### config.mk
export PLATFORM = ihp-sg13g2
export DESIGN_NAME = glyph_renderer_flat
export DESIGN_NICKNAME = d
export VERILOG_FILES = /design/src/rtl/glyph_renderer_if.sv /design/src/rtl/glyph_renderer.sv /design/src/flat_wrapper.sv
export SDC_FILE = /design/constraint.sdc
export NUM_CORES = 1
export LEC_CHECK = 0
export BUFFER_PORTS_ARGS = -buffer_cell sg13g2_buf_4
export CAP_MARGIN = 10
export CORE_MARGIN = 17
export CORE_UTILIZATION = 53
export CTS_CLUSTER_SIZE = 5
export DETAILED_ROUTE_END_ITERATION = 8
export PLACE_DENSITY = 0.83
export SLEW_MARGIN = 20
export SYNTH_ARGS = -nofsm -noshare
export SYNTH_HDL_FRONTEND = slang
export SYNTH_SLANG_ARGS = --single-unit
### constraint.sdc
create_clock -name clk -period 1.4 [get_ports clk]
set_clock_uncertainty 0.15 [all_clocks]
set_input_delay 0.07 -clock clk [delete_from_list [all_inputs] [get_ports clk]]
set_output_delay 0.07 -clock clk [all_outputs]
set_load 0.02 [all_outputs]
### src/rtl/glyph_renderer_if.sv
// rtl/glyph_renderer_if.sv - character buffer and font ROM read bus for glyph_renderer
interface glyph_renderer_if;
    logic [8:0] char_addr;
    logic [7:0] char_code;
    logic [9:0] font_addr;
    logic [7:0] font_bits;

    modport master (output char_addr, output font_addr, input char_code, input font_bits);
    modport slave  (input char_addr, input font_addr, output char_code, output font_bits);
endinterface

### src/rtl/glyph_renderer.sv
// rtl/glyph_renderer.sv - 5-stage text-mode pixel pipeline (optional blinking cursor: GLYPH_CURSOR_EN)
module glyph_renderer #(
    parameter int COLS       = 25,
    parameter int ROWS       = 18,
    parameter int SCALE_LOG2 = 2,
    parameter int LATENCY    = 5
) (
    input  logic        clk,
    input  logic        rst_n,
    input  logic [10:0] hpos,
    input  logic [9:0]  vpos,
    input  logic        display_on,
    input  logic        hsync_in,
    input  logic        vsync_in,
`ifdef GLYPH_CURSOR_EN
    input  logic [4:0]  cursor_col,
    input  logic [4:0]  cursor_row,
`endif
    glyph_renderer_if.master bus,
    input  logic [5:0]  fg_color,
    input  logic [5:0]  bg_color,
    output logic [5:0]  rgb_out,
    output logic        hsync_out,
    output logic        vsync_out,
    output logic        display_on_out
);
    localparam int CELL_LOG2 = SCALE_LOG2 + 3;

    typedef struct packed {
        logic       de;
        logic       in_grid;
        logic [2:0] gx;
        logic [2:0] gy;
        logic       cur;
    } fetch_meta_t;

    // Once the font address is formed the glyph row index is no longer needed.
    typedef struct packed {
        logic       de;
        logic       in_grid;
        logic [2:0] gx;
        logic       cur;
    } pixel_meta_t;

    fetch_meta_t s1, s2;
    pixel_meta_t s3, s4;
    logic        inv3, inv4;
    logic [LATENCY-1:0] hs_sr, vs_sr, de_sr;

    logic [5:0] col;
    logic [4:0] row;
    logic [8:0] addr_d;
    logic       in_grid_d;
    logic       cur_d;
    logic       pix;

    assign col       = 6'(hpos >> CELL_LOG2);
    assign row       = 5'(vpos >> CELL_LOG2);
    assign addr_d    = 9'(row) * 9'(COLS) + 9'(col);
    assign in_grid_d = display_on && (col < 6'(COLS)) && (row < 5'(ROWS));

`ifdef GLYPH_CURSOR_EN
    logic [5:0] frame_cnt;
    logic       vsync_q;

    always_ff @(posedge clk) begin
        if (!rst_n) begin
            frame_cnt <= '0;
            vsync_q   <= 1'b0;
        end else begin
            vsync_q <= vsync_in;
            if (vsync_in && !vsync_q)
                frame_cnt <= frame_cnt + 6'd1;
        end
    end

    // in_grid_d already excludes any cursor position beyond the grid.
    assign cur_d = in_grid_d && !frame_cnt[5] &&
                   (col == 6'(cursor_col)) && (row == cursor_row);
`else
    assign cur_d = 1'b0;
`endif

    assign pix = bus.font_bits[3'd7 - s4.gx] ^ inv4 ^ s4.cur;

    always_ff @(posedge clk) begin
        if (!rst_n) begin
            s1            <= '0;
            s2            <= '0;
            s3            <= '0;
            s4            <= '0;
            inv3          <= 1'b0;
            inv4          <= 1'b0;
            bus.char_addr <= '0;
            bus.font_addr <= '0;
            rgb_out       <= '0;
            hs_sr         <= '0;
            vs_sr         <= '0;
            de_sr         <= '0;
        end else begin
            s1.de         <= display_on;
            s1.in_grid    <= in_grid_d;
            s1.gx         <= hpos[SCALE_LOG2 +: 3];
            s1.gy         <= vpos[SCALE_LOG2 +: 3];
            s1.cur        <= cur_d;
            bus.char_addr <= in_grid_d ? addr_d : 9'd0;

            s2 <= s1;

            // Character buffer output is valid here, one clock after char_addr.
            bus.font_addr <= {bus.char_code[6:0], s2.gy};
            inv3          <= bus.char_code[7];
            s3.de         <= s2.de;
            s3.in_grid    <= s2.in_grid;
            s3.gx         <= s2.gx;
            s3.cur        <= s2.cur;

            s4   <= s3;
            inv4 <= inv3;

            if (!s4.de)
                rgb_out <= '0;
            else if (!s4.in_grid)
                rgb_out <= bg_color;
            else
                rgb_out <= pix ? fg_color : bg_color;

            hs_sr <= {hs_sr[LATENCY-2:0], hsync_in};
            vs_sr <= {vs_sr[LATENCY-2:0], vsync_in};
            de_sr <= {de_sr[LATENCY-2:0], display_on};
        end
    end

    assign hsync_out      = hs_sr[LATENCY-1];
    assign vsync_out      = vs_sr[LATENCY-1];
    assign display_on_out = de_sr[LATENCY-1];
endmodule

### src/flat_wrapper.sv
// flat-port wrapper written by rule: the top's interface ports become plain ports
module glyph_renderer_flat 
#(
    parameter int COLS       = 25,
    parameter int ROWS       = 18,
    parameter int SCALE_LOG2 = 2,
    parameter int LATENCY    = 5
)
  (clk, rst_n, hpos, vpos, display_on, hsync_in, vsync_in, fg_color, bg_color, rgb_out, hsync_out, vsync_out, display_on_out, bus_char_addr, bus_font_addr, bus_char_code, bus_font_bits);
  glyph_renderer_if bus_i ();
  input  logic clk;
  input  logic rst_n;
  input  logic [10:0] hpos;
  input  logic [9:0] vpos;
  input  logic display_on;
  input  logic hsync_in;
  input  logic vsync_in;
  input  logic [5:0] fg_color;
  input  logic [5:0] bg_color;
  output logic [5:0] rgb_out;
  output logic hsync_out;
  output logic vsync_out;
  output logic display_on_out;
  output wire logic [$bits(bus_i.char_addr)-1:0] bus_char_addr;
  output wire logic [$bits(bus_i.font_addr)-1:0] bus_font_addr;
  input wire logic [$bits(bus_i.char_code)-1:0] bus_char_code;
  input wire logic [$bits(bus_i.font_bits)-1:0] bus_font_bits;
  assign bus_char_addr = bus_i.char_addr;
  assign bus_font_addr = bus_i.font_addr;
  assign bus_i.char_code = bus_char_code;
  assign bus_i.font_bits = bus_font_bits;
  glyph_renderer #(.COLS(COLS), .ROWS(ROWS), .SCALE_LOG2(SCALE_LOG2), .LATENCY(LATENCY)) u_core (.clk(clk), .rst_n(rst_n), .hpos(hpos), .vpos(vpos), .display_on(display_on), .hsync_in(hsync_in), .vsync_in(vsync_in), .bus(bus_i), .fg_color(fg_color), .bg_color(bg_color), .rgb_out(rgb_out), .hsync_out(hsync_out), .vsync_out(vsync_out), .display_on_out(display_on_out));
endmodule
==> summary.md, run 1 <==
| Metric | Value |
|---|---|
| Cell area power density | `between 500 and 600 mW/mm²` |
| Crit. End Element | `flop` |
| DP Area | `between 0.006 and 0.007 mm²` |
| Routed Metal3 length | `about 4 mm` |
| Total Nets Final | `around 540` |
| Comb pwr share | `a little under an eighth` |
| Critical-path top delay cell | `mux4_1` |
| Cell family with most CP delay | `multiplexers` |
| DIE AREA | `around 0.018 mm²` |
| Crit-path cells | `mux4_1 -> mux2_1 -> xnor2_1 -> nor2b_2 -> buf_2 -> nand2_2 -> a21oi_2` |
| Worst EP required | `between 1000 and 1500 ps` |
| Core area | `between 0.009 and 0.01 mm²` |
| WP data arrival | `~1500 ps` |
| Crit path from | `u_core.s4[1]` |
| GRT Overall Usage | `a little under a tenth` |
| CTS buffer count | `17` |
| Most common cell in the netlist | `dfrbpq_1` |
| Dominant cells by area after synthesis | `dfrbpq_1, and2_1, xnor2_1, a21oi_1, nor2_1` |
| Number of global-route vias before repair | `~2600` |
| Count of boundary I/O pins | `just over 80` |
| Maxcap violations | `0` |
| Area of the multi-input gates | `roughly 0.0019 mm²` |
| Pins over their fanout limit | `1` |
| Clock Path Buffers | `2` |
| Least-Margin Pin Slew | `304 ps` |
| Max incr delay on CP | `~240 ps` |
| Final hold vios | `0` |
| LEAKAGE | `156 nW` |
| Layout Cells excl Fill | `~490` |
| Worst skew pair latency | `330 ps` |
| Part of the power in registers | `a little under 60%` |
| XOR/XNOR Fraction of Synth Area | `under 10%` |
| Failing checks | `max-fanout violations, negative setup slack` |
| Worst hold path class | `flop to flop` |
| R2R Setup Slk | `-7 ps` |
| Mux cell area share after synthesis | `about 3.7%` |
| Pint | `3.70 mW` |
| Worst setup path end | `u_core.rgb_out[5]` |
| Via count | `about 2500` |
| Netlist cell types | `30` |
| RSZ-0062 raised after global routing | `yes` |
| Post-synth top cells | `dfrbpq_1, and2_1, nor2_1, xnor2_1, a21oi_1` |
| DRT iter0 DRCs | `237` |
| # setup viols final | `2` |
| Wire per inst | `~23 µm` |
| Worst setup path class | `flop to flop` |
| Initial Utilization | `between 50% and 60%` |
| Compound-cell area share of the yosys netlist | `under 10%` |
| ANT cells | `0` |
| Clk pin slew, worst setup/hold paths | `30 ps` |
| DR top layer | `Metal5` |
| Main combinational cell family by area after synthesis | `simple AND/OR/NAND/NOR gates` |
| Number of H-tree levels | `4` |
| Worst setup SP type | `flop` |
| Rows | `25` |
| Buffers added on ports | `a little under 80` |
| Max Clk Rate | `~710 MHz` |
| Simple-gate portion of the synthesized area | `20.3%` |
| Routed length on Metal4 | `about 390 µm` |
| Peak supply drop | `0.00365 V` |
| Hold WS | `about 110 ps` |
| Die Wd | `133 µm` |
| Seq/Total Area, Yosys | `60.4%` |
| Tapcells | `0` |
| Leading area contributor after synthesis | `dfrbpq_1` |
| Metal2 wire length | `6.84 mm` |
| Final WL | `between 10 and 15 mm` |
| Status | `finished, violations left` |
| Inst Count DP | `407` |
| Largest net degree at the start of global routing | `17` |
| Synthesized area per cell | `a little under 20 µm²` |
| Switching Share | `between 10% and 20%` |
| Max-slew violations | `0` |
| Period Utilization, post-route | `100%` |
| RePlAce Congestion | `between 0.4 and 0.5` |
| Worst r2r path cells | `7` |
| Clock period minus worst slack | `roughly 1400 ps` |
| P_sw | `about 700 µW` |
| Clock power share | `a little under a third` |
| Drt drc | `0` |
| Primary FF master, synth | `dfrbpq_1` |
| Final Instance Area | `0.00820 mm²` |
| RR Endpoint | `u_core.rgb_out[5]` |
| Root Driver | `buf_4` |
| Cells after Synth | `261` |
| CP max FO | `4` |
| DP Wirelength | `~6.7 mm` |
| Total grt overflow | `0` |
| First-pass GRT wire length | `around 17 mm` |
| FF/Latch Area | `~0.0031 mm²` |
| Buf+Inv Stages, Crit Path | `1` |
| Top cell type's share of synthesized area | `between 60 and 70%` |
| Initial antenna violation count | `0` |
| Sink Count | `between 60 and 70` |
| Place WS | `-32.5 ps` |
| Total of warnings raised by yosys | `1` |
| Max_slew headroom | `between 80% and 90%` |
| Layout cell share with drive strength beyond 1 | `between 20% and 30%` |
| Antenna-violating nets left | `0` |
| RR Startpoint | `u_core.s4[1]` |
| WP depth | `7` |
| Die Height | `roughly 130 µm` |
| Yosys reg bits | `64` |
| DRT Pass-1 Iters | `4` |
| Layout fillers | `~270` |
| Vias/cell | `between 5 and 6` |
| TritonCTS clock tree | `done` |
| Fin worst setup slack | `-6.63 ps` |
| Synth Cell Area | `0.00519 mm²` |
| Area Overhead vs Synth | `58.1%` |
-- kinds of logic (layout without fill, tap and decap cells) --
family,count (synthesis),after routing
mux,8,8
flops,64,64
simple gates,116,116
other cells,1,64
compound gates,34,34
buf+inv,20,183
xor+xnor,18,18
-- how the worst min path moves through the flow --
stage / slack (ps) / cells past startpoint / from / to
4_1_cts: 110 / 1 / u_core.s2[6] / u_core.s3[3]
5_1_grt: 100 / 3 / hpos[3] / u_core.s1[5]
2_1_floorplan: 10 / 1 / bus_char_code[0] / u_core.bus.font_addr[3]
6_report: 110 / 1 / u_core.s2[6] / u_core.s3[3]
3_3_place_gp: 80 / 2 / vpos[3] / u_core.s1[2]
3_5_place_dp: 80 / 2 / bus_char_code[3] / u_core.bus.font_addr[6]
-- sequential cells by signal, summed over array words and instances, names as in the netlist --
signal	count
u_core.s2	7
u_core.de_sr	5
u_core.bus.char_addr	9
u_core.s4	4
u_core.s1	7
u_core.inv4	1
u_core.rgb_out	6
u_core.s3	4
u_core.inv3	1
u_core.vs_sr	5
u_core.bus.font_addr	10
u_core.hs_sr	5
-- area by class of cell --
| cell class | count | share of cell area (%) |
|---|---|---|
| sequential | 64 | 38.3 |
| timing repair buffer | 160 | 27.6 |
| multi-input combinational | 176 | 23.3 |
| tie | 64 | 5.66 |
| clock buffer | 17 | 4.78 |
| inverter | 6 | 0.398 |
-- timing repair --
action / in CTS / in global routing
hold endpoints to repair: 43 / 0
resized for setup: 1 / 22
endpoints found under the setup margin: 4 / 12
hold buffers: 54 / 0
pin swaps: 0 / 12
setup buffers: 0 / 9
-- cell usage in the layout (no fill, tap or decap), types with 6 or more instances in the layout --
cell type | synthesis | routed
a21oi_1 | 14 | 9
and2_1 | 50 | 50
buf_1 | 7 | 21
buf_4 | 2 | 78
buf_8 | 3 | 19
dfrbpq_1 | 64 | 63
dlygate4sd3_1 | 0 | 53
inv_1 | 6 | 6
nand2_1 | 12 | 9
nand2b_1 | 12 | 11
nor2_1 | 15 | 13
o21ai_1 | 11 | 11
tiehi | 1 | 64
xnor2_1 | 15 | 15
-- metrics by stage --
stage          util, %  setup TNS, ps  power, mW
2_1_floorplan        -              0       2.79
3_3_place_gp      72.5              0       2.92
3_5_place_dp      72.5           -116       2.93
4_1_cts           86.2              0       4.37
5_1_grt           88.2           -323       4.55
6_report          88.2          -8.34       4.41
-- power by group through the flow --
stage,Sequential (mW),Clock [mW],Combinational (mW)
floorplan,2.58,0,0.219
global placement,2.56,0,0.359
global route,2.55,1.43,0.567
detailed placement,2.57,0,0.369
CTS,2.54,1.35,0.472
finish,2.54,1.34,0.522
-- per-layer routing --
layer | GRT usage (%) | up-vias
Metal1 | - | 1309
Metal2 | 25.9 | 1100
Metal3 | 11.7 | 61
Metal4 | 0.372 | 2
Metal5 | 0 | -
Note: power is estimated with default switching activity, not from simulation.
==> inputs of run 2 (changes only) <==
--- a/config.mk
+++ b/config.mk
@@ -5,13 +5,14 @@
 export SDC_FILE = /design/constraint.sdc
 export NUM_CORES = 1
 export LEC_CHECK = 0
+export ABC_AREA = 1
 export BUFFER_PORTS_ARGS = -buffer_cell sg13g2_buf_4
 export CAP_MARGIN = 10
 export CORE_MARGIN = 17
 export CORE_UTILIZATION = 53
 export CTS_CLUSTER_SIZE = 5
 export DETAILED_ROUTE_END_ITERATION = 8
-export PLACE_DENSITY = 0.83
+export PLACE_DENSITY = 0.82
 export SLEW_MARGIN = 20
 export SYNTH_ARGS = -nofsm -noshare
 export SYNTH_HDL_FRONTEND = slang
==> run 2 against run 1 <==
Against the previous run:
- the flow still finishes with violations (max-fanout violations, negative setup slack)
- critical endpoint is now u_core.rgb_out[0]
- area after synthesis grew 2.3%
- highest routed layer is now Metal4
- sequential power is essentially flat
- synthesized cell count grew 25%
- routed wire length shrank 0.71%
- cell count grew 11%
- cell area shrank 1.6%
==> summary.md, run 2 <==
| Metric | Value |
|---|---|
| Worst setup path class | `flop to flop` |
| TritonCTS clock tree | `done` |
| R2R Setup Slk | `-30 ps (-20 ps)` |
| Primary FF master, synth | `dfrbpq_1` |
| Maxcap violations | `0 (unchanged)` |
| Wire per inst | `20.6 µm (-11%)` |
| Pins over their fanout limit | `1 (unchanged)` |
| RR Endpoint | `u_core.rgb_out[0]` |
| Number of global-route vias before repair | `2520 (-1.3%)` |
| Seq/Total Area, Yosys | `59.1% (-1.4 points)` |
| Total grt overflow | `0 (unchanged)` |
| Total Nets Final | `598 (+10%)` |
| Via count | `2527 (+2.2%)` |
| Routed length on Metal4 | `534 µm (+37%)` |
| Status | `finished, violations left` |
| WP data arrival | `1490 ps (+40 ps)` |
| Total of warnings raised by yosys | `1 (unchanged)` |
| Power, Total | `4.34 mW (-1.5%)` |
| Worst hold path class | `input port to flop` |
| Worst setup path end | `u_core.rgb_out[0]` |
| Final hold vios | `0 (unchanged)` |
| Netlist cell types | `26 (-13%)` |
| Crit. End Element | `flop` |
| Cells after Synth | `327 (+25%)` |
| Rows | `25 (unchanged)` |
| Post-layout util | `86.0% (-2.2 points)` |
| Least-Margin Pin Slew | `352 ps (+48.4 ps)` |
| Crit path from | `u_core.s4[1]` |
| # setup viols final | `3 (+1)` |
| LEAKAGE | `168 nW (+7.5%)` |
| RSZ-0062 raised after global routing | `yes` |
| Layout Cells excl Fill | `542 (+11%)` |
| Fin worst setup slack | `-30.9 ps (-24.3 ps)` |
| Worst setup SP type | `flop` |
| RR Startpoint | `u_core.s4[1]` |
| Drt drc | `0 (unchanged)` |
| Dominant cells by area after synthesis | `dfrbpq_1, nand2_1, inv_1, o21ai_1, nand2_2` |
| Peak supply drop | `0.00912 V (+150%)` |
| Max_slew headroom | `86.0% (-1.9 points)` |
| Number of H-tree levels | `4 (unchanged)` |
| Worst EP required | `1460 ps (+20 ps)` |
| Layout cell share with drive strength beyond 1 | `24.5% (-1.1 points)` |
| Cell area power density | `538 mW/mm² (+0.12%)` |
| Final WL | `11.2 mm (-0.71%)` |
| Period Utilization, post-route | `102% (+1.7 points)` |
| Worst r2r path cells | `9 (+2)` |
| DP Area | `0.00683 mm² (+1.4%)` |
| Area Overhead vs Synth | `52.1%` |
| Die Wd | `134 µm (+0.87%)` |
| Core area | `0.00939 mm² (+0.98%)` |
| Vias/cell | `4.66 (-8.1%)` |
| DRT Pass-1 Iters | `4 (unchanged)` |
| Inst Count DP | `473 (+16%)` |
| Clock period minus worst slack | `1430 ps (+24.3 ps)` |
| Post-synth top cells | `nand2_1, inv_1, dfrbpq_1` |
| Die Height | `134 µm (+0.87%)` |
| Worst Hold Launch | `vpos[6]` |
| Initial Utilization | `56.5% (+0.76 points)` |
| Clock Path Buffers | `2 (unchanged)` |
| Most common cell in the netlist | `nand2_1` |
| Final Instance Area | `0.00807 mm² (-1.6%)` |
| Root Driver | `buf_4` |
| Largest register FFs | `10 (unchanged)` |
| Worst skew pair latency | `330 ps (about the same)` |
| DRT iter0 DRCs | `118 (-50%)` |
| RePlAce Congestion | `0.500 (+3.2%)` |
| Top cell type's share of synthesized area | `59.1% (-1.4 points)` |
| Metal2 wire length | `6.49 mm (-5.1%)` |
| Max Clk Rate | `699 MHz (-1.7%)` |
| Initial antenna violation count | `0 (unchanged)` |
| DIE AREA | `0.0180 mm² (+1.7%)` |
| Top flop regs | `u_core.bus.font_addr x10, u_core.bus.char_addr x9` |
| ANT cells | `0 (unchanged)` |
| Clk pin slew, worst setup/hold paths | `30 ps (about the same)` |
| Most frequent cells in the layout | `buf_4, inv_1, nand2_1` |
| Routed Metal3 length | `4.14 mm (+3.2%)` |
| Count of boundary I/O pins | `82 (unchanged)` |
| Leading area contributor after synthesis | `dfrbpq_1` |
| Tapcells | `0 (unchanged)` |
| GRT Overall Usage | `8.76% (-0.28 points)` |
| Sink Count | `64 (unchanged)` |
| Antenna-violating nets left | `0 (unchanged)` |
| Max-slew violations | `0 (unchanged)` |
| Failing checks | `max-fanout violations, negative setup slack` |
| Synthesized area per cell | `16.2 µm² (-18%)` |
| Largest net degree at the start of global routing | `17 (unchanged)` |
| Synth Cell Area | `0.00531 mm² (+2.3%)` |
| Place WS | `-38.2 ps (-5.72 ps)` |
| First-pass GRT wire length | `16.9 mm (-3.3%)` |
| DP Wirelength | `6.66 mm (-0.92%)` |
| CP max FO | `7 (+3)` |
| Yosys reg bits | `64 (unchanged)` |
| Buffers added on ports | `77 (unchanged)` |
| Most common cell after layout, fill and taps aside | `buf_4` |
| CTS buffer count | `17 (unchanged)` |
| Largest Register | `u_core.bus.font_addr` |
==> run 2: cell count changes in the layout (fill, tap and decap cells not counted), sizes merged, moves of 7 or more <==
cell / change
dlygate4sd3: -10
and2: -48
o21ai: +8
inv: +70
buf: -7
nand2: +80
==> run 2: cell type report <==
type	count	area, µm²
sequential	64	3140
inverter	76	432
fill	272	1320
clock buffer	17	392
tie	64	464
timing repair buffer	143	2000
multi-input combinational	178	1640
==> run 2: worst min path at each step <==
stage	to	slack, ps	cells after the start
2_1_floorplan	u_core.bus.font_addr[3]	3	2
3_3_place_gp	u_core.s1[1]	70	3
3_5_place_dp	u_core.s1[4]	70	3
4_1_cts	u_core.bus.char_addr[1]	20	6
5_1_grt	u_core.s1[7]	60	5
6_report	u_core.bus.char_addr[2]	40	6
==> run 2: cell families after synthesis <==
logic type	share of synthesized area, %
flip-flops	59.1
other	0.137
buffers and inverters	10.7
XOR/XNOR	3.83
AND/OR/NAND/NOR	20.7
multiplexers	0.376
AO/OA/AOI/OAI	5.16
==> run 2: timing repair <==
action                                 4_1_cts  5_1_grt
hold buffers                                44        0
setup endpoints to repair                    0        8
gates resized for setup                      0       21
endpoints found under the hold margin       43        0
setup buffers                                0        8
==> run 2: metal layers <==
metal   vias up  track usage [%]  share of wire, %
Metal5        -                0                 0
Metal4        0            0.600               4.8
Metal2     1077             24.2                58
Metal1     1383                -                 -
Metal3       67             11.8                37
==> run 2: worst max-delay path, cell delays in order, from the launching register on <==
cell and delay (ps):
dfrbpq_2 210, inv_4 50, o21ai_1 100, o21ai_1 80
o21ai_1 180, nand2b_1 130, nand2_2 130, buf_1 110
o21ai_1 120, a21oi_1 60
==> run 2: power by group <==
part / internal [mW] / total [mW] / switching, mW
sequential: 2.53 / 2.55 / 0.0110
combinational: 0.246 / 0.455 / 0.209
clock: 0.858 / 1.34 / 0.486
==> run 2: stage by stage <==
| stage | hold WS, ps | TNS, ps |
|---|---|---|
| after detailed placement | 67.9 | -53.9 |
| after global placement | 66.8 | 0 |
| final | 40.2 | -54.8 |
| after global routing | 60.9 | -547 |
| after CTS | 21.1 | 0 |
| after floorplan | 3.13 | 0 |
==> inputs of run 3 (changes only) <==
--- a/config.mk
+++ b/config.mk
@@ -9,10 +9,11 @@
 export BUFFER_PORTS_ARGS = -buffer_cell sg13g2_buf_4
 export CAP_MARGIN = 10
 export CORE_MARGIN = 17
-export CORE_UTILIZATION = 53
+export CORE_UTILIZATION = 54
+export CTS_BUF_LIST = sg13g2_buf_2 sg13g2_buf_4 sg13g2_buf_8
 export CTS_CLUSTER_SIZE = 5
 export DETAILED_ROUTE_END_ITERATION = 8
-export PLACE_DENSITY = 0.82
+export PLACE_DENSITY = 0.84
 export SLEW_MARGIN = 20
 export SYNTH_ARGS = -nofsm -noshare
 export SYNTH_HDL_FRONTEND = slang
==> run 3 against run 2 <==
Against the previous run:
- the run still ends with max-fanout violations, negative setup slack unresolved
- routed wire length increased by 21%
- core utilization increased by 0.62 points
- via count increased by 10%
- setup slack got worse by 54 ps
- sequential share of layout area increased by 0.096 points
- total power increased by 1.6%
- critical endpoint is now u_core.rgb_out[1]
- worst hold slack got worse by 36 ps
- count of clock-buffer cells in the layout unchanged
==> summary.md, run 3 (same netlist as run 2, synthesis figures left out) <==
| Metric | Value |
|---|---|
| Status | `finished, violations left` |
| Failing checks | `max-fanout violations, negative setup slack` |
| Drt drc | `0 (unchanged)` |
| Vias/cell | `5.17 (+11%)` |
| Worst skew pair latency | `330 ps (about the same)` |
| Maxcap violations | `0 (unchanged)` |
| Max-slew violations | `0 (unchanged)` |
| Worst r2r path cells | `10 (+1)` |
| Crit path top cell by count | `o21ai_1` |
| Tapcells | `0 (unchanged)` |
| Clock Path Buffers | `2 (unchanged)` |
| GRT Overall Usage | `9.76% (+1.0 points)` |
| RSZ-0062 raised after global routing | `yes` |
| Clk pin slew, worst setup/hold paths | `30 ps (about the same)` |
| First-pass GRT wire length | `18.6 mm (+10%)` |
| Root Driver | `buf_4` |
| Rows | `25 (unchanged)` |
| Crit-path cells | `inv_4 -> o21ai_1 -> o21ai_1 -> o21ai_1 -> nand2b_1 -> and2_1 -> nand2_2 -> buf_2 -> o21ai_1 -> a21oi_1` |
| Number of global-route vias before repair | `2668 (+5.9%)` |
| LEAKAGE | `164 nW (-2.5%)` |
| Largest Register | `u_core.bus.font_addr` |
| Hold path cells | `5 (-1)` |
| CP max FO | `6 (-1)` |
| Top flop regs | `u_core.bus.font_addr x10, u_core.bus.char_addr x9` |
| DRT iter0 DRCs | `274 (+130%)` |
| Max_slew headroom | `92.3% (+6.4 points)` |
| Initial Utilization | `57.1% (+0.55 points)` |
| Buffers added on ports | `77 (unchanged)` |
| # setup viols final | `5 (+2)` |
| DIE AREA | `0.0177 mm² (-1.4%)` |
| Final Instance Area | `0.00805 mm² (-0.25%)` |
| Cell family with most CP delay | `compound AO/OA/AOI/OAI gates` |
| Largest net degree at the start of global routing | `17 (unchanged)` |
| Clock period minus worst slack | `1480 ps (+53.7 ps)` |
| Cell area power density | `548 mW/mm² (+1.8%)` |
| Area Overhead vs Synth | `51.7%` |
| Least-Margin Pin Slew | `193 ps (-160 ps)` |
| Grt Metal4 use | `0.397% (-0.20 points)` |
| Count of boundary I/O pins | `82 (unchanged)` |
| Metal3 Resource Use GR | `12.6% (+0.75 points)` |
| RePlAce Congestion | `0.505 (+1.1%)` |
| Gr busiest metal | `Metal2` |
| Max incr delay on CP | `210 ps (about the same)` |
| Crit. End Element | `flop` |
| CTS buffer count | `17 (unchanged)` |
| Die Wd | `133 µm (-0.69%)` |
| Worst EP required | `1440 ps (-20 ps)` |
| Final hold vios | `0 (unchanged)` |
| Fin worst setup slack | `-84.6 ps (-53.7 ps)` |
| Peak supply drop | `0.00996 V (+9.2%)` |
| Buf+Inv Stages, Crit Path | `2 (unchanged)` |
| Pins over their fanout limit | `1 (unchanged)` |
| Final WL | `13.5 mm (+21%)` |
| Sink Count | `64 (unchanged)` |
| Worst setup SP type | `flop` |
| Layout fillers | `266 (-2.2%)` |
| Period Utilization, post-route | `106% (+3.8 points)` |
| Worst hold path class | `input port to flop` |
| Critical-path top delay cell | `dfrbpq_2` |
| Core area | `0.00930 mm² (-0.97%)` |
| Wire per inst | `25.1 µm (+22%)` |
| Largest register FFs | `10 (unchanged)` |
| DP Area | `0.00683 mm² (-0.11%)` |
| WP data arrival | `1520 ps (+30 ps)` |
| Place WS | `-21.3 ps (+16.9 ps)` |
| Antenna-violating nets left | `0 (unchanged)` |
| WP depth | `10 (+1)` |
| Most common cell after layout, fill and taps aside | `buf_4` |
| ANT cells | `0 (unchanged)` |
| Via count | `2779 (+10%)` |
| TritonCTS clock tree | `done` |
| Worst setup path class | `flop to flop` |
| DP Wirelength | `6.76 mm (+1.5%)` |
| Metal2 Use GR | `28.0% (+3.9 points)` |
| Total grt overflow | `0 (unchanged)` |
| Layout cell share with drive strength beyond 1 | `24.5% (about the same)` |
| Total Nets Final | `594 (-0.67%)` |
| Number of H-tree levels | `4 (unchanged)` |
| Most frequent cells in the layout | `buf_4, nand2_1, inv_1` |
| DRT Pass-1 Iters | `4 (unchanged)` |
| Die Height | `133 µm (-0.69%)` |
| Max Clk Rate | `674 MHz (-3.6%)` |
| Initial antenna violation count | `0 (unchanged)` |
-- run 3: cell count changes in the layout (fill, tap and decap cells not counted) --
cell / change
buf_1: -6
nand2_1: +4
nand2_2: -4
dlygate4sd3_1: +2
a21oi_1: -1
a21oi_2: +1
buf_4: +1
dlygate4sd2_1: -1
inv_2: +1
inv_4: -1
nor2b_1: -1
nor2b_2: +1
-- run 3: worst register-to-register path: stages (launching register included) --
cell and delay, ps:
dfrbpq_2 210, inv_4 50, o21ai_1 120, o21ai_1 80
o21ai_1 160, nand2b_1 110, and2_1 100, nand2_2 70
buf_2 110, o21ai_1 80, a21oi_1 100
-- run 3: cell type report --
| class | count | area, µm² | share of cell area [%] |
|---|---|---|---|
| Sequential cell | 64 | 3140 | 39.0 |
| Timing Repair Buffer | 139 | 1990 | 24.8 |
| Multi-Input combinational cell | 178 | 1640 | 20.3 |
| Tie cell | 64 | 464 | 5.77 |
| Inverter | 76 | 428 | 5.32 |
| Clock buffer | 17 | 392 | 4.87 |
-- run 3: worst paths after layout --
path / startpoint / end / slack, ps
worst min register to register: u_core.s3[1] / u_core.s4[1] / 110
worst max register to register: u_core.s4[1] / u_core.rgb_out[1] / -80
worst max-delay path: u_core.s4[1] / u_core.rgb_out[1] / -80
worst min-delay path: vpos[6] / u_core.s1[7] / 4
-- run 3: power breakdown --
| part | internal, mW | switching, mW | total, mW |
|---|---|---|---|
| sequential | 2.53 | 0.0136 | 2.55 |
| clock | 0.859 | 0.543 | 1.40 |
| combinational | 0.242 | 0.223 | 0.465 |
| total | 3.63 | 0.779 | 4.41 |
-- run 3: timing repair --
action                     CTS  global route
pin swaps                    0             1
hold buffers                43             2
gates cloned                 0             0
setup endpoints to repair    4            11
hold endpoints to repair    45             1
resized for setup            2            15
setup buffers                0             4
-- run 3: metrics by stage --
stage | utilization, % | power [mW] | hold slack (ps) | cells | setup TNS, ps
floorplan | - | 2.78 | 3.13 | 390 | 0
CTS | 85.2 | 4.31 | 7.92 | 532 | 0
global placement | 73.4 | 2.90 | 66.8 | 472 | 0
global route | 86.6 | 4.53 | -1.33 | 538 | -799
finish | 86.6 | 4.41 | 4.00 | 538 | -256
detailed placement | 73.4 | 2.91 | 68.7 | 472 | -21.3
-- run 3: layer usage --
metal,up-vias,wire [µm]
Metal1,1379,-
Metal2,1285,7850
Metal3,115,4940
Metal4,0,709
Metal5,-,0
